`config.mk`:
```
export PLATFORM = asap7
export DESIGN_NAME = shift_unit_seq
export DESIGN_NICKNAME = d
export VERILOG_FILES = /design/src/rtl/shift_unit_seq_pkg.sv /design/src/rtl/shift_step.sv /design/src/rtl/shift_unit_seq.sv
export SDC_FILE = /design/constraint.sdc
export NUM_CORES = 1
export LEC_CHECK = 0
export BUFFER_PORTS_ARGS = -buffer_cell BUFx2_ASAP7_75t_R
export CORE_MARGIN = 3
export CORE_UTILIZATION = 50
export CORNER = WC
export CTS_CLUSTER_SIZE = 8
export DETAILED_ROUTE_END_ITERATION = 6
export HOLD_SLACK_MARGIN = 3.0
export PLACE_DENSITY = 0.72
export SLEW_MARGIN = 5
export SYNTH_ARGS = -nofsm -noshare
export SYNTH_HDL_FRONTEND = slang
export SYNTH_HIERARCHICAL = 1
export SYNTH_MINIMUM_KEEP_SIZE = 0
export SYNTH_SLANG_ARGS = --single-unit
```
`constraint.sdc`:
```
# times in ps, capacitances in fF
create_clock -name clk -period 1290 [get_ports clk]
set_input_delay 64.5 -clock clk [delete_from_list [all_inputs] [get_ports clk]]
set_output_delay 64.5 -clock clk [all_outputs]
set_load 2 [all_outputs]
```
`src/rtl/shift_unit_seq_pkg.sv`:
```
// rtl/shift_unit_seq_pkg.sv - shared ALU shift encodings and width helper
package shift_unit_seq_pkg;

  typedef enum logic [1:0] {
    OP_SLL = 2'b00,
    OP_SRL = 2'b01,
    OP_SRA = 2'b10,
    OP_ROR = 2'b11
  } shift_op_e;

  typedef enum logic {
    ST_IDLE = 1'b0,
    ST_RUN  = 1'b1
  } shift_state_e;

  // ceil(log2(value)), 0 for value <= 1
  function automatic int clog2(input int value);
    int r;
    r = 0;
    for (int i = 0; i < 31; i++) begin
      if ((1 << i) < value) r = i + 1;
    end
    return r;
  endfunction

endpackage

```
`src/rtl/shift_step.sv`:
```
// rtl/shift_step.sv - combinational shift/rotate by 0..STEP positions
module shift_step
  import shift_unit_seq_pkg::*;
#(
  parameter int N    = 32,
  parameter int STEP = 4,
  localparam int SW  = clog2(STEP) + 1
) (
  input  logic [N-1:0]  din,
  input  shift_op_e     op,
  input  logic [SW-1:0] amt,
  output logic [N-1:0]  dout
);

  logic [2*N-1:0] rot;

  // rotating the doubled word right keeps bits leaving the LSB in the upper half
  assign rot = {din, din} >> amt;

  always_comb begin
    dout = din;
    case (op)
      OP_SLL:  dout = din << amt;
      OP_SRL:  dout = din >> amt;
      OP_SRA:  dout = $unsigned($signed(din) >>> amt);
      OP_ROR:  dout = rot[N-1:0];
      default: dout = din;
    endcase
  end

endmodule

```
`src/rtl/shift_unit_seq.sv`:
```
// rtl/shift_unit_seq.sv - iterative multi-cycle shift/rotate unit with start/valid handshake
module shift_unit_seq
  import shift_unit_seq_pkg::*;
#(
  parameter int N    = 32,
  parameter int STEP = 4
) (
  input  logic         clk,
  input  logic         rst_n,
  input  logic         start,
  input  logic [1:0]   op,
  input  logic [N-1:0] in1,
  input  logic [N-1:0] in2,
  output logic         busy,
  output logic         valid,
  output logic [N-1:0] res
);

  localparam int AW = clog2(N);
  localparam int RW = AW + 1;
  localparam int SW = clog2(STEP) + 1;

  shift_state_e  state, next_state;
  shift_op_e     op_q;
  logic [N-1:0]  work;
  logic [N-1:0]  shifted;
  logic [RW-1:0] rem;
  logic [SW-1:0] step_amt;
  logic          last;
  logic          accept;
  logic          done;
  logic          unused_in2;

  assign unused_in2 = ^in2[N-1:AW];

  assign last     = (rem <= RW'(STEP));
  assign step_amt = last ? SW'(rem) : SW'(STEP);

  shift_step #(
    .N    (N),
    .STEP (STEP)
  ) u_step (
    .din  (work),
    .op   (op_q),
    .amt  (step_amt),
    .dout (shifted)
  );

  always_ff @(posedge clk or negedge rst_n) begin
    if (!rst_n) state <= ST_IDLE;
    else        state <= next_state;
  end

  always_comb begin
    next_state = state;
    case (state)
      ST_IDLE: if (start) next_state = ST_RUN;
      ST_RUN:  if (last)  next_state = ST_IDLE;
      default: next_state = ST_IDLE;
    endcase
  end

  always_comb begin
    busy   = (state == ST_RUN);
    accept = (state == ST_IDLE) && start;
    done   = (state == ST_RUN) && last;
  end

  // inputs are captured only on acceptance; the RUN loop works purely on the copies
  always_ff @(posedge clk or negedge rst_n) begin
    if (!rst_n) begin
      work  <= '0;
      op_q  <= OP_SLL;
      rem   <= '0;
      res   <= '0;
      valid <= 1'b0;
    end else begin
      valid <= done;
      if (accept) begin
        work <= in1;
        op_q <= shift_op_e'(op);
        rem  <= {1'b0, in2[AW-1:0]};
      end else if (busy) begin
        work <= shifted;
        rem  <= last ? '0 : rem - RW'(STEP);
      end
      if (done) res <= shifted;
    end
  end

endmodule

```
# After elaboration in Yosys (flattened, before gate mapping)
# Cells that the tools add are included.
# op_classes
muxes	10
bitwise	1
shift	4
n_lt_le_gt_ge	1
eq_ne	3
reduce_logical	4
n_addsub	1
# op_table
op	n
$pmux W32 S4	1
$mux W32	2
$shr A64 B3 Y32	1
$shl A32 B3 Y32	1
$shr A32 B3 Y32	1
$sshr A32 B3 Y32	1
$mux W6	3
$le A6 B3 Y1 const B	1
$sub A6 B3 Y6 const B	1
$eq A2 B2 Y1 const B	2
$mux W3	1
$eq A2 B1 Y1 const B	1
$logic_and A1 B1 Y1	2
$logic_not A2 Y1	1
$mux W1	2
$pmux W1 S2	1
$reduce_bool A2 Y1	1
$not A1 Y1	1
# word_totals
out_inout_bits	34
word_cells	30
reg_bits	74

# Depth between registers and ports, before layout
# Gate-level depths: netlist of run 1.
# depth
word_depth	6
ltp_mapped	14
ltp_nobuf	10

# Cells and area by module
# Netlist of run 1, hierarchy kept.
# modules_own_cells
module	cells_per_inst	n_inst	area_each_um2
shift_unit_seq	407	1	55.768
shift_step	429	1	42.559

# Least setup slack after synthesis of run 1
# OpenSTA, ideal clock, no wires.
# synth_timing
kind	flip-flop to flip-flop
start	register rem[3]
end	register res[20]
path_slack_ps	632.6
required_time_ps	1256.0
path_buffers	4
arrival_ps	623.5
setup_ps	34.0
stages_incl_launch_ff	15
cell_sequence	DFFASRHQNx1 AND3x1 BUFx5 BUFx4f NAND2x2 NOR2x1 BUFx6f BUFx6f NAND2x1 OA211x2 OA21x2 OR3x1 NAND2x1 AND4x1 AO21x2
# synth_via
elab_chain_len	4
elab_cells_between_ends	8
# synth_lines
element	line	source
start, declared	shift_unit_seq.sv:27	logic [RW-1:0] rem;
start signal, assigned	shift_unit_seq.sv:82	rem <= {1'b0, in2[AW-1:0]};
start signal, assigned	shift_unit_seq.sv:85	rem <= last ? '0 : rem - RW'(STEP);
$le A6 B3 Y1 *	shift_unit_seq.sv:36	assign last = (rem <= RW'(STEP));
$mux W3 *	shift_unit_seq.sv:37	assign step_amt = last ? SW'(rem) : SW'(STEP);
named net step_amt[2]	shift_unit_seq.sv:28	logic [SW-1:0] step_amt;
$shr A64 B3 Y32 (tied with other cells)	shift_step.sv:18	assign rot = {din, din} >> amt;
$pmux W32 S4 *	shift_step.sv:22	case (op)
named net shifted[20]	shift_unit_seq.sv:26	logic [N-1:0] shifted;
end signal, assigned	shift_unit_seq.sv:87	if (done) res <= shifted;
end, declared	shift_unit_seq.sv:16	output logic [N-1:0] res
# Mark *: on every way through the listed nets, which the timed path passes. The rest lies on a longest branch.
# A chain may end at the register's enable or synchronous reset.

# Worst setup path in the final report of run 1
# layout_timing
start	register rem[3]
end	register res[4]
# Same word-level chain as after synthesis.

==> results of run 1 <==
[cells in the mapped netlist, drive strengths merged (9+ instances only)]
library cell and n:
AO21 152, OA211 98, AOI211 14, BUF 80
NAND2 40, DFFASRHQN 74, OA21 55, OAI21 13
INV 101, AND2 41, OR3 30, AND4 33
OR2 12, NOR2 49, AOI21 9
[routing by layer]
layer  up-vias  global-route usage (%)  share of wire (%)
M4          61                   2.020                 11
M2        4333                   16.52                 38
M7           -                       0                  0
M6           0                       0                  0
M3         529                   12.91                 47
M5           0                   2.126                4.0
M1        3048                       -                  -
[cell usage in the layout (no fill, tap or decap), types with 2 or more instances in the layout]
cell,n
AOI22x1,2
OR3x1,30
AO221x1,3
OAI22x1,8
OA21x2,55
AND4x1,33
INVx6,2
BUFx2,80
NAND2x1,39
AOI21x1,9
BUFx4,9
INVx3,4
AOI211x1,14
AND3x1,6
TIEHIx1,74
AO22x2,3
BUFx3,4
OAI21x1,13
AND2x2,41
OR2x2,12
DFFASRHQNx1,74
AO222x2,2
INVx1,97
AO21x2,29
BUFx8,2
OA211x2,98
NOR2x1,49
AO21x1,123
AO22x1,2
INVx2,3
[path summary, 6_finish.rpt]
path,from,to,slack (ps),depth (start not counted)
max,rem[3],res[4],427,11
min,rst_n,valid,5,1
max reg2reg,rem[3],res[4],427,11
min reg2reg,res[2],res[2],102,2
max in group asynchronous,rst_n,work[1],1085,2
min in group clk,op[0],op_q[0],15,3
[sequential cells by signal, summed over array words and instances (netlist names)]
name,count
res,32
work,32
rem,6
op_q,2
busy,1
valid,1
[area by class of cell]
cell class / instances / area [µm²] / share of cell area (%)
tie cells: 74 / 3.237 / 3.054
repair buffers: 85 / 6.328 / 5.971
well taps: 102 / 2.974 / 2.807
multi-input cells: 580 / 59.17 / 55.83
flip-flops and latches: 74 / 28.05 / 26.47
inverters: 101 / 4.491 / 4.238
clock inverters: 5 / 0.4520 / 0.4265
clock buffers: 11 / 1.268 / 1.197
[through the flow]
step                setup slack (ps)  power (W)  hold slack, ps
finish                         426.6  0.0005469           5.418
global placement               496.5  0.0005083           102.3
global route                   443.7  0.0005705           3.820
detailed placement             494.8  0.0005100           103.0
floorplan                      632.6  0.0004679           36.25
CTS                            487.8  0.0005464           4.062
[logic make-up after synthesis]
family                 after synthesis
buffers and inverters              181
AO/OA/AOI/OAI                      365
other                                1
flip-flops                          74
AND/OR/NAND/NOR                    214
XOR/XNOR                             1
[where the power goes]
part	internal [W]	switching [W]	total (W)
clock	0.0000156	0.0000200	0.0000356
sequential	0.0000873	0.0000141	0.000102
combinational	0.000203	0.000205	0.000410
total	0.000306	0.000239	0.000547
==> flow_summary.json, run 1 <==
{
  "outcome": "finished with violations",
  "violations": "slew limit",
  "drt-m2-wl_um": 904,
  "rsz0062_at_grt": "no",
  "drt_wl_total_mm": 2.353,
  "fillers": 1141,
  "syn_to_final_growth_pct": 7.769,
  "synth_comb_area_leader": "compound AO/OA/AOI/OAI gates",
  "portBuffers": 75,
  "finalWorstPathRequiredPeriod_ps": 863.4,
  "critPathLaunchType": "flip-flop",
  "grt_pass1_wl_mm": 3.666,
  "final_cell_area_um2": 106.0,
  "die_x_um": 20.02,
  "yosys.area_share.adder_pct": 0,
  "num_rows": 51,
  "cp_top_family": "simple AND/OR/NAND/NOR gates",
  "grt_overflow": 0,
  "drt-initial-drc-count": 270,
  "crit_chain": "AND3x1 > NAND2x2 > NOR2x1 > BUFx6f > NAND2x1 > OA211x2 > AO221x1 > OA211x2 > NOR2x1 > AND4x1 > AO21x2",
  "cp_max_fo": 122,
  "yosysUniqueCellTypes": 38,
  "ys_seq_area_share_pct": 28.53,
  "dieHeight_um": 20.02,
  "finalNonFillerCells": 1032,
  "hold_viol": 0,
  "synth_area_leaders": "DFFASRHQNx1 29%, OA211x2 12%, AO21x1 11%",
  "tightestPinTransition_ps": 352.6,
  "cts_hold_buf": 0,
  "dpl_cell_area_um2": 104.2,
  "initial_core_util_pct": 51.06,
  "synthSimpleGateAreaFrac_pct": 19.88,
  "core_area_um2": 192.6,
  "yosys_warnings": 33,
  "tns_ps": 0,
  "period_share_pct": 66.93,
  "critPathCaptureType": "flip-flop",
  "cpMaxStageDelayCell": "DFFASRHQNx1",
  "cts.sinks": 74,
  "power_leakage_nw": 1067,
  "firstDrtPassIters": 4,
  "max_freq_mhz": 1158,
  "hold_class": "in2async",
  "syn_inst": 836,
  "worst_ep_arrival_time_ps": 929,
  "ir_worst_vdd_v": 0.001493,
  "post_cts.repair.setup_buffers": 0,
  "dp_cells": 1016,
  "final_util_pct": 55.02,
  "ys.flop_type": "DFFASRHQNx1",
  "cts_buffer_depth": 2,
  "cts-resized-gates": 0,
  "synth_top_cell_area_share_pct": 28.53,
  "synth_top_area_cell": "DFFASRHQNx1",
  "tritoncts": "done",
  "drive_gt1_share_pct": 37.74,
  "die_area_um2": 400.9,
  "avgViaCountPerCell": 7.724,
  "ys_ff_latch": 74,
  "finalNetCount": 994,
  "synth.avg_cell_area_um2": 0.1176,
  "wl_per_cell_um": 2.280,
  "diodes": 0,
  "pin_count": 103,
  "path_class": "reg2reg",
  "gp_congestion": 0.5598,
  "detail-route-antenna-nets": 0,
  "slew_viol_final": 56,
  "cts_buffers": 9,
  "grt_max_degree": 123,
  "setup_viol": 0,
  "synthArstFlopShare_pct": 100.0,
  "synth-compound-area-share_pct": 40.12,
  "wl_m3_mm": 1.096,
  "power.density_nw_per_um2": 5161,
  "max_cap_viol_count": 0,
  "path_buf_inv": 1,
  "htree_levels": 3,
  "wl_m4_um": 257,
  "drc_errors": 0,
  "cp.required_ps": 1355,
  "synthXorXnorAreaFrac_pct": 0.1631,
  "vias": 7971,
  "max_stage_delay_ps": 122,
  "skew_ps": 8.971,
  "clk_latency_ps": 97,
  "netlist_area_um2": 98.33,
  "clkTransAtPathRegs_ps": 37,
  "slew_headroom_pct": -10.17,
  "grt_pass1_vias": 6930,
  "clock_tree.root_cell": "BUFx4",
  "hpwl_mm": 1.701,
  "track_usage_pct": 6.899
}
Power figures use the tool's default switching activity.
==> inputs of run 2 (changes only) <==
Settings changed: PLACE_DENSITY 0.72 to 0.75.
Clock period 1290 ps to 760 ps, I/O delays scaled along.
==> run 2 against run 1 <==
  * The run now ends clean
  * Die area did not move
  * Clock power grew 76%
  * Via count rose by 3.8%
  * Final area is 4.1% higher
  * Clock-buffer cell count increased by 1
  * Non-clock buffer count rose by 50
  * Critical path depth shrank 1
  * Worst setup slack got worse by 380 ps
  * Flip-flop and latch count stayed put
  * Global-route usage barely moved
  * Routed wire length rose by 1.7%
  * Critical path type unchanged
==> flow_summary.json, run 2 (same netlist as run 1, synthesis figures left out) <==
{
  "outcome": "finished, final reports clean",
  "max_cap_viol_count": 0,
  "tritoncts": "done",
  "reg2reg_depth": 10,
  "reg2reg_to": "res[15]",
  "drt-initial-drc-count": 278,
  "worst_ep_arrival_time_ps": 806,
  "grt_pass1_wl_mm": 3.664,
  "min_from": "op[0]",
  "pin_count": 103,
  "fillers": 1112,
  "drc_errors": 0,
  "internal_power_w": 0.0005260,
  "portBuffers": 75,
  "initial_core_util_pct": 51.06,
  "diodes": 0,
  "drt-m2-wl_um": 900,
  "critPathLaunchType": "flip-flop",
  "firstDrtPassIters": 4,
  "cts_buffer_depth": 2,
  "slew_headroom_pct": 25.24,
  "detail-route-antenna-nets": 0,
  "finalNetCount": 1044,
  "wl_m3_mm": 1.132,
  "clock_tree.root_cell": "BUFx4",
  "cts.sinks": 74,
  "ir_worst_vdd_v": 0.002387,
  "track_usage_pct": 6.858,
  "whs_ps": 12.38,
  "path_buf_inv": 1,
  "crit_top_cell": "OA211x2",
  "path_class": "reg2reg",
  "syn_to_final_growth_pct": 12.14,
  "power_leakage_nw": 1142,
  "grt_pass1_vias": 7160,
  "die_x_um": 20.02,
  "swShare_pct": 43.78,
  "reg2reg_from": "rem[4]",
  "p_sw_w": 0.0004105,
  "largest_registers": "res x32, work x32, rem x6",
  "core_area_um2": 192.6,
  "pwr-share-comb_pct": 75.2,
  "wl_m4_um": 269,
  "cpMaxStageDelayCell": "INVx2",
  "hold_path_end": "op_q[0]",
  "post_cts.repair.setup_buffers": 0,
  "period_share_pct": 94.43,
  "die_area_um2": 400.9,
  "tightestPinTransition_ps": 239.2,
  "vias": 8277,
  "critPathCaptureType": "flip-flop",
  "setup.worst_path.start": "rem[4]",
  "clk_latency_ps": 95,
  "hold_class": "in2reg",
  "htree_levels": 3,
  "max_freq_mhz": 1393,
  "grt_overflow": 0,
  "grt_max_degree": 75,
  "cp.required_ps": 848,
  "clkTransAtPathRegs_ps": 39,
  "wl_per_cell_um": 2.212,
  "hpwl_mm": 1.738,
  "power.density_nw_per_um2": 8504,
  "gp_congestion": 0.5750,
  "cts_buffers": 9,
  "hold_depth": 4,
  "dieHeight_um": 20.02,
  "drive_gt1_share_pct": 40.92,
  "drt_wl_total_mm": 2.393,
  "avgViaCountPerCell": 7.650,
  "ff2ff_setup_slack_ps": 42,
  "finalWorstPathRequiredPeriod_ps": 717.6,
  "crit_chain": "AND3x1 > NAND2x2 > NOR2x1 > INVx2 > OA211x2 > OR3x1 > OA211x2 > AO21x1 > AND4x1 > AO21x2",
  "hold_viol": 0,
  "most-common-layout-cells": "123 x AO21x1, 120 x BUFx2, 98 x OA211x2",
  "cp_top_family": "simple AND/OR/NAND/NOR gates",
  "rsz0062_at_grt": "no",
  "num_rows": 51,
  "seqPwrFrac_pct": 18.1,
  "layout_commonest_cell": "AO21x1",
  "clkPwrFrac_pct": 6.7,
  "max_stage_delay_ps": 118,
  "setup_viol": 0,
  "slew_viol_final": 0,
  "skew_ps": 8.005,
  "tns_ps": 0,
  "cp_max_fo": 38
}
-- run 2: layout make-up --
class	count	area, µm²	area share (%)
flip-flops and latches	74	28.05	25.44
clock buffers	12	1.400	1.269
repair buffers	135	10.37	9.401
tie cells	74	3.237	2.935
clock inverters	4	0.5832	0.5289
well taps	102	2.974	2.697
multi-input cells	580	59.17	53.66
inverters	101	4.491	4.072
-- run 2: through the flow --
stage | total power, W | util [%] | instances | instance area (µm²) | setup WS (ps)
after global placement | 0.0008644 | 54.67 | 1025 | 105.3 | 65.51
after detailed placement | 0.0008694 | 54.67 | 1025 | 105.3 | 61.63
final | 0.0009377 | 57.26 | 1082 | 110.3 | 42.35
after global routing | 0.0009749 | 57.26 | 1082 | 110.3 | 30.43
after floorplan | 0.0007934 | - | 909 | 101.5 | 102.6
after CTS | 0.0009355 | 57.26 | 1082 | 110.3 | 57.07
-- run 2: worst max-delay path by stage --
stage	end	slack (ps)	cells after the start
global route	res[28]	30	10
global placement	work[25]	66	10
floorplan	res[20]	103	14
finish	res[15]	42	10
CTS	res[28]	57	10
detailed placement	res[28]	62	10
-- run 2: metal layers --
metal	vias to the layer above	share of wire, %	global-route usage, %
M1	3149	-	-
M2	4487	38	16.46
M3	581	47	13.36
M4	60	11	1.360
M5	0	3.8	2.028
M6	0	0	0
M7	-	0	0
-- run 2: power by group through the flow --
stage | sequential [W] | clock [W] | combinational [W]
CTS | 0.000170 | 0.0000637 | 0.000702
finish | 0.000170 | 0.0000628 | 0.000705
global route | 0.000172 | 0.0000663 | 0.000736
global placement | 0.000172 | 0 | 0.000692
detailed placement | 0.000173 | 0 | 0.000697
floorplan | 0.000170 | 0 | 0.000623
-- run 2: worst register-to-register path, stage delays in order (launching register included) --
cell	delay, ps
DFFASRHQNx1	111
AND3x1	60
NAND2x2	24
NOR2x1	80
INVx2	121
OA211x2	94
OR3x1	52
OA211x2	57
AO21x1	40
AND4x1	32
AO21x2	40
-- run 2: repair_timing --
| action | CTS | global route |
|---|---|---|
| hold endpoints to repair | 72 | 0 |
| setup endpoints to repair | 0 | 0 |
| resized for setup | 0 | 0 |
| hold buffers | 41 | 0 |
==> inputs of run 3 (changes only) <==
Settings changed: RECOVER_POWER from default to 100.
==> run 3 against run 2 <==
  * The run now ends with slew limit unresolved
  * Utilization fell by 0.083 points
  * Routed wire length barely moved
  * Hold slack barely moved
  * Critical path type unchanged
  * Largest power group unchanged
==> flow_summary.json, run 3 (same netlist as run 1, synthesis figures left out) <==
{
  "skew_ps": 8.008,
  "clk_latency_ps": 95,
  "max_cap_viol_count": 0,
  "core_area_um2": 192.6,
  "rsz0062_at_grt": "no",
  "max_stage_delay_ps": 111,
  "finalNetCount": 1044,
  "cp.required_ps": 826,
  "ir_worst_vdd_v": 0.002385,
  "grt_pass1_wl_mm": 3.664,
  "hpwl_mm": 1.738,
  "power.density_nw_per_um2": 8515,
  "dieHeight_um": 20.02,
  "power_leakage_nw": 1136,
  "post_cts.repair.setup_buffers": 0,
  "outcome": "finished with violations",
  "tritoncts": "done",
  "hold_viol": 0,
  "clkTransAtPathRegs_ps": 40,
  "cpMaxStageDelayCell": "DFFASRHQNx1",
  "diodes": 0,
  "syn_to_final_growth_pct": 11.98,
  "violations": "slew limit",
  "cp_top_family": "simple AND/OR/NAND/NOR gates",
  "avgViaCountPerCell": 7.642,
  "pin_count": 103,
  "critPathLaunchType": "flip-flop",
  "layout_commonest_cell": "BUFx2",
  "drt_wl_total_mm": 2.395,
  "initial_core_util_pct": 51.06,
  "cts_hold_buf": 41,
  "grt_max_degree": 75,
  "setup_viol": 0,
  "path_buf_inv": 1,
  "period_share_pct": 94.55,
  "portBuffers": 75,
  "tightestPinTransition_ps": 449.7,
  "hold_class": "in2reg",
  "fillers": 1115,
  "htree_levels": 3,
  "drive_gt1_share_pct": 40.61,
  "final_util_pct": 57.17,
  "cts-resized-gates": 0,
  "crit_chain": "AND3x1 > NAND2x2 > NOR2x1 > BUFx2 > NAND2x1 > OA211x2 > OR3x1 > OA211x2 > NOR2x1 > AND4x1 > AO21x2",
  "firstDrtPassIters": 4,
  "finalWorstPathRequiredPeriod_ps": 718.6,
  "grt_pass1_vias": 7160,
  "drt-initial-drc-count": 298,
  "vias": 8269,
  "slew_viol_final": 76,
  "tns_ps": 0,
  "multi_input_area_um2": 59.14,
  "worst_ep_arrival_time_ps": 785,
  "most-common-layout-cells": "125 x BUFx2, 124 x AO21x1, 98 x INVx1, 98 x OA211x2",
  "die_area_um2": 400.9,
  "cts_buffer_depth": 2,
  "seq_area_um2": 28.05,
  "die_x_um": 20.02,
  "wl_per_cell_um": 2.213,
  "cts_buffers": 9,
  "slew_headroom_pct": -40.52,
  "grt_overflow": 0,
  "critPathCaptureType": "flip-flop",
  "gp_congestion": 0.5750,
  "max_freq_mhz": 1392,
  "path_class": "reg2reg",
  "drc_errors": 0,
  "detail-route-antenna-nets": 0,
  "num_rows": 51,
  "largest_registers": "res x32, work x32, rem x6",
  "cts.sinks": 74,
  "track_usage_pct": 6.858,
  "clock_tree.root_cell": "BUFx4",
  "cp_max_fo": 18
}
-- run 3: routing by layer --
metal | track usage, % | wire length (µm)
M5 | 2.028 | 94
M2 | 16.46 | 899
M3 | 13.36 | 1132
M4 | 1.360 | 268
M7 | 0 | 0
M6 | 0 | 0
-- run 3: metrics by stage --
step	setup WS, ps	hold WS (ps)	area (µm²)	cells	power [W]
final	41.41	12.39	110.1	1082	0.0009376
after global placement	65.51	72.96	105.3	1025	0.0008644
after CTS	57.07	11.00	110.3	1082	0.0009355
after floorplan	102.6	9.752	101.5	909	0.0007934
after detailed placement	61.63	73.60	105.3	1025	0.0008694
after global routing	25.95	7.729	110.1	1082	0.0009751
-- run 3: worst paths after layout --
path                        start        to  slack [ps]  cells after the start
min in group asynchronous   rst_n  work[16]          38                      3
min                         op[0]   op_q[0]          12                      4
max                        rem[4]    res[5]          41                     11
min reg2reg                res[0]    res[0]         103                      2
max in group asynchronous   rst_n    res[3]         644                      3
max reg2reg                rem[4]    res[5]          41                     11
-- run 3: layout make-up --
class	instances	area share, %
multi-input cells	580	53.71
flip-flops and latches	74	25.48
repair buffers	135	9.322
inverters	101	4.052
tie cells	74	2.940
well taps	102	2.701
clock buffers	12	1.271
clock inverters	4	0.5297
-- run 3: where the power goes --
group / internal, W / switching [W]
Clock: 0.0000287 / 0.0000341
Sequential: 0.000148 / 0.0000217
Combinational: 0.000350 / 0.000354
Total: 0.000526 / 0.000410
-- run 3: worst reg2reg max path: stages, from the launching register on --
cell and delay (ps):
DFFASRHQNx1 111, AND3x1 60, NAND2x2 24, NOR2x1 81, BUFx2 101, NAND2x1 47, OA211x2 69, OR3x1 46
OA211x2 56, NOR2x1 22, AND4x1 46, AO21x2 27
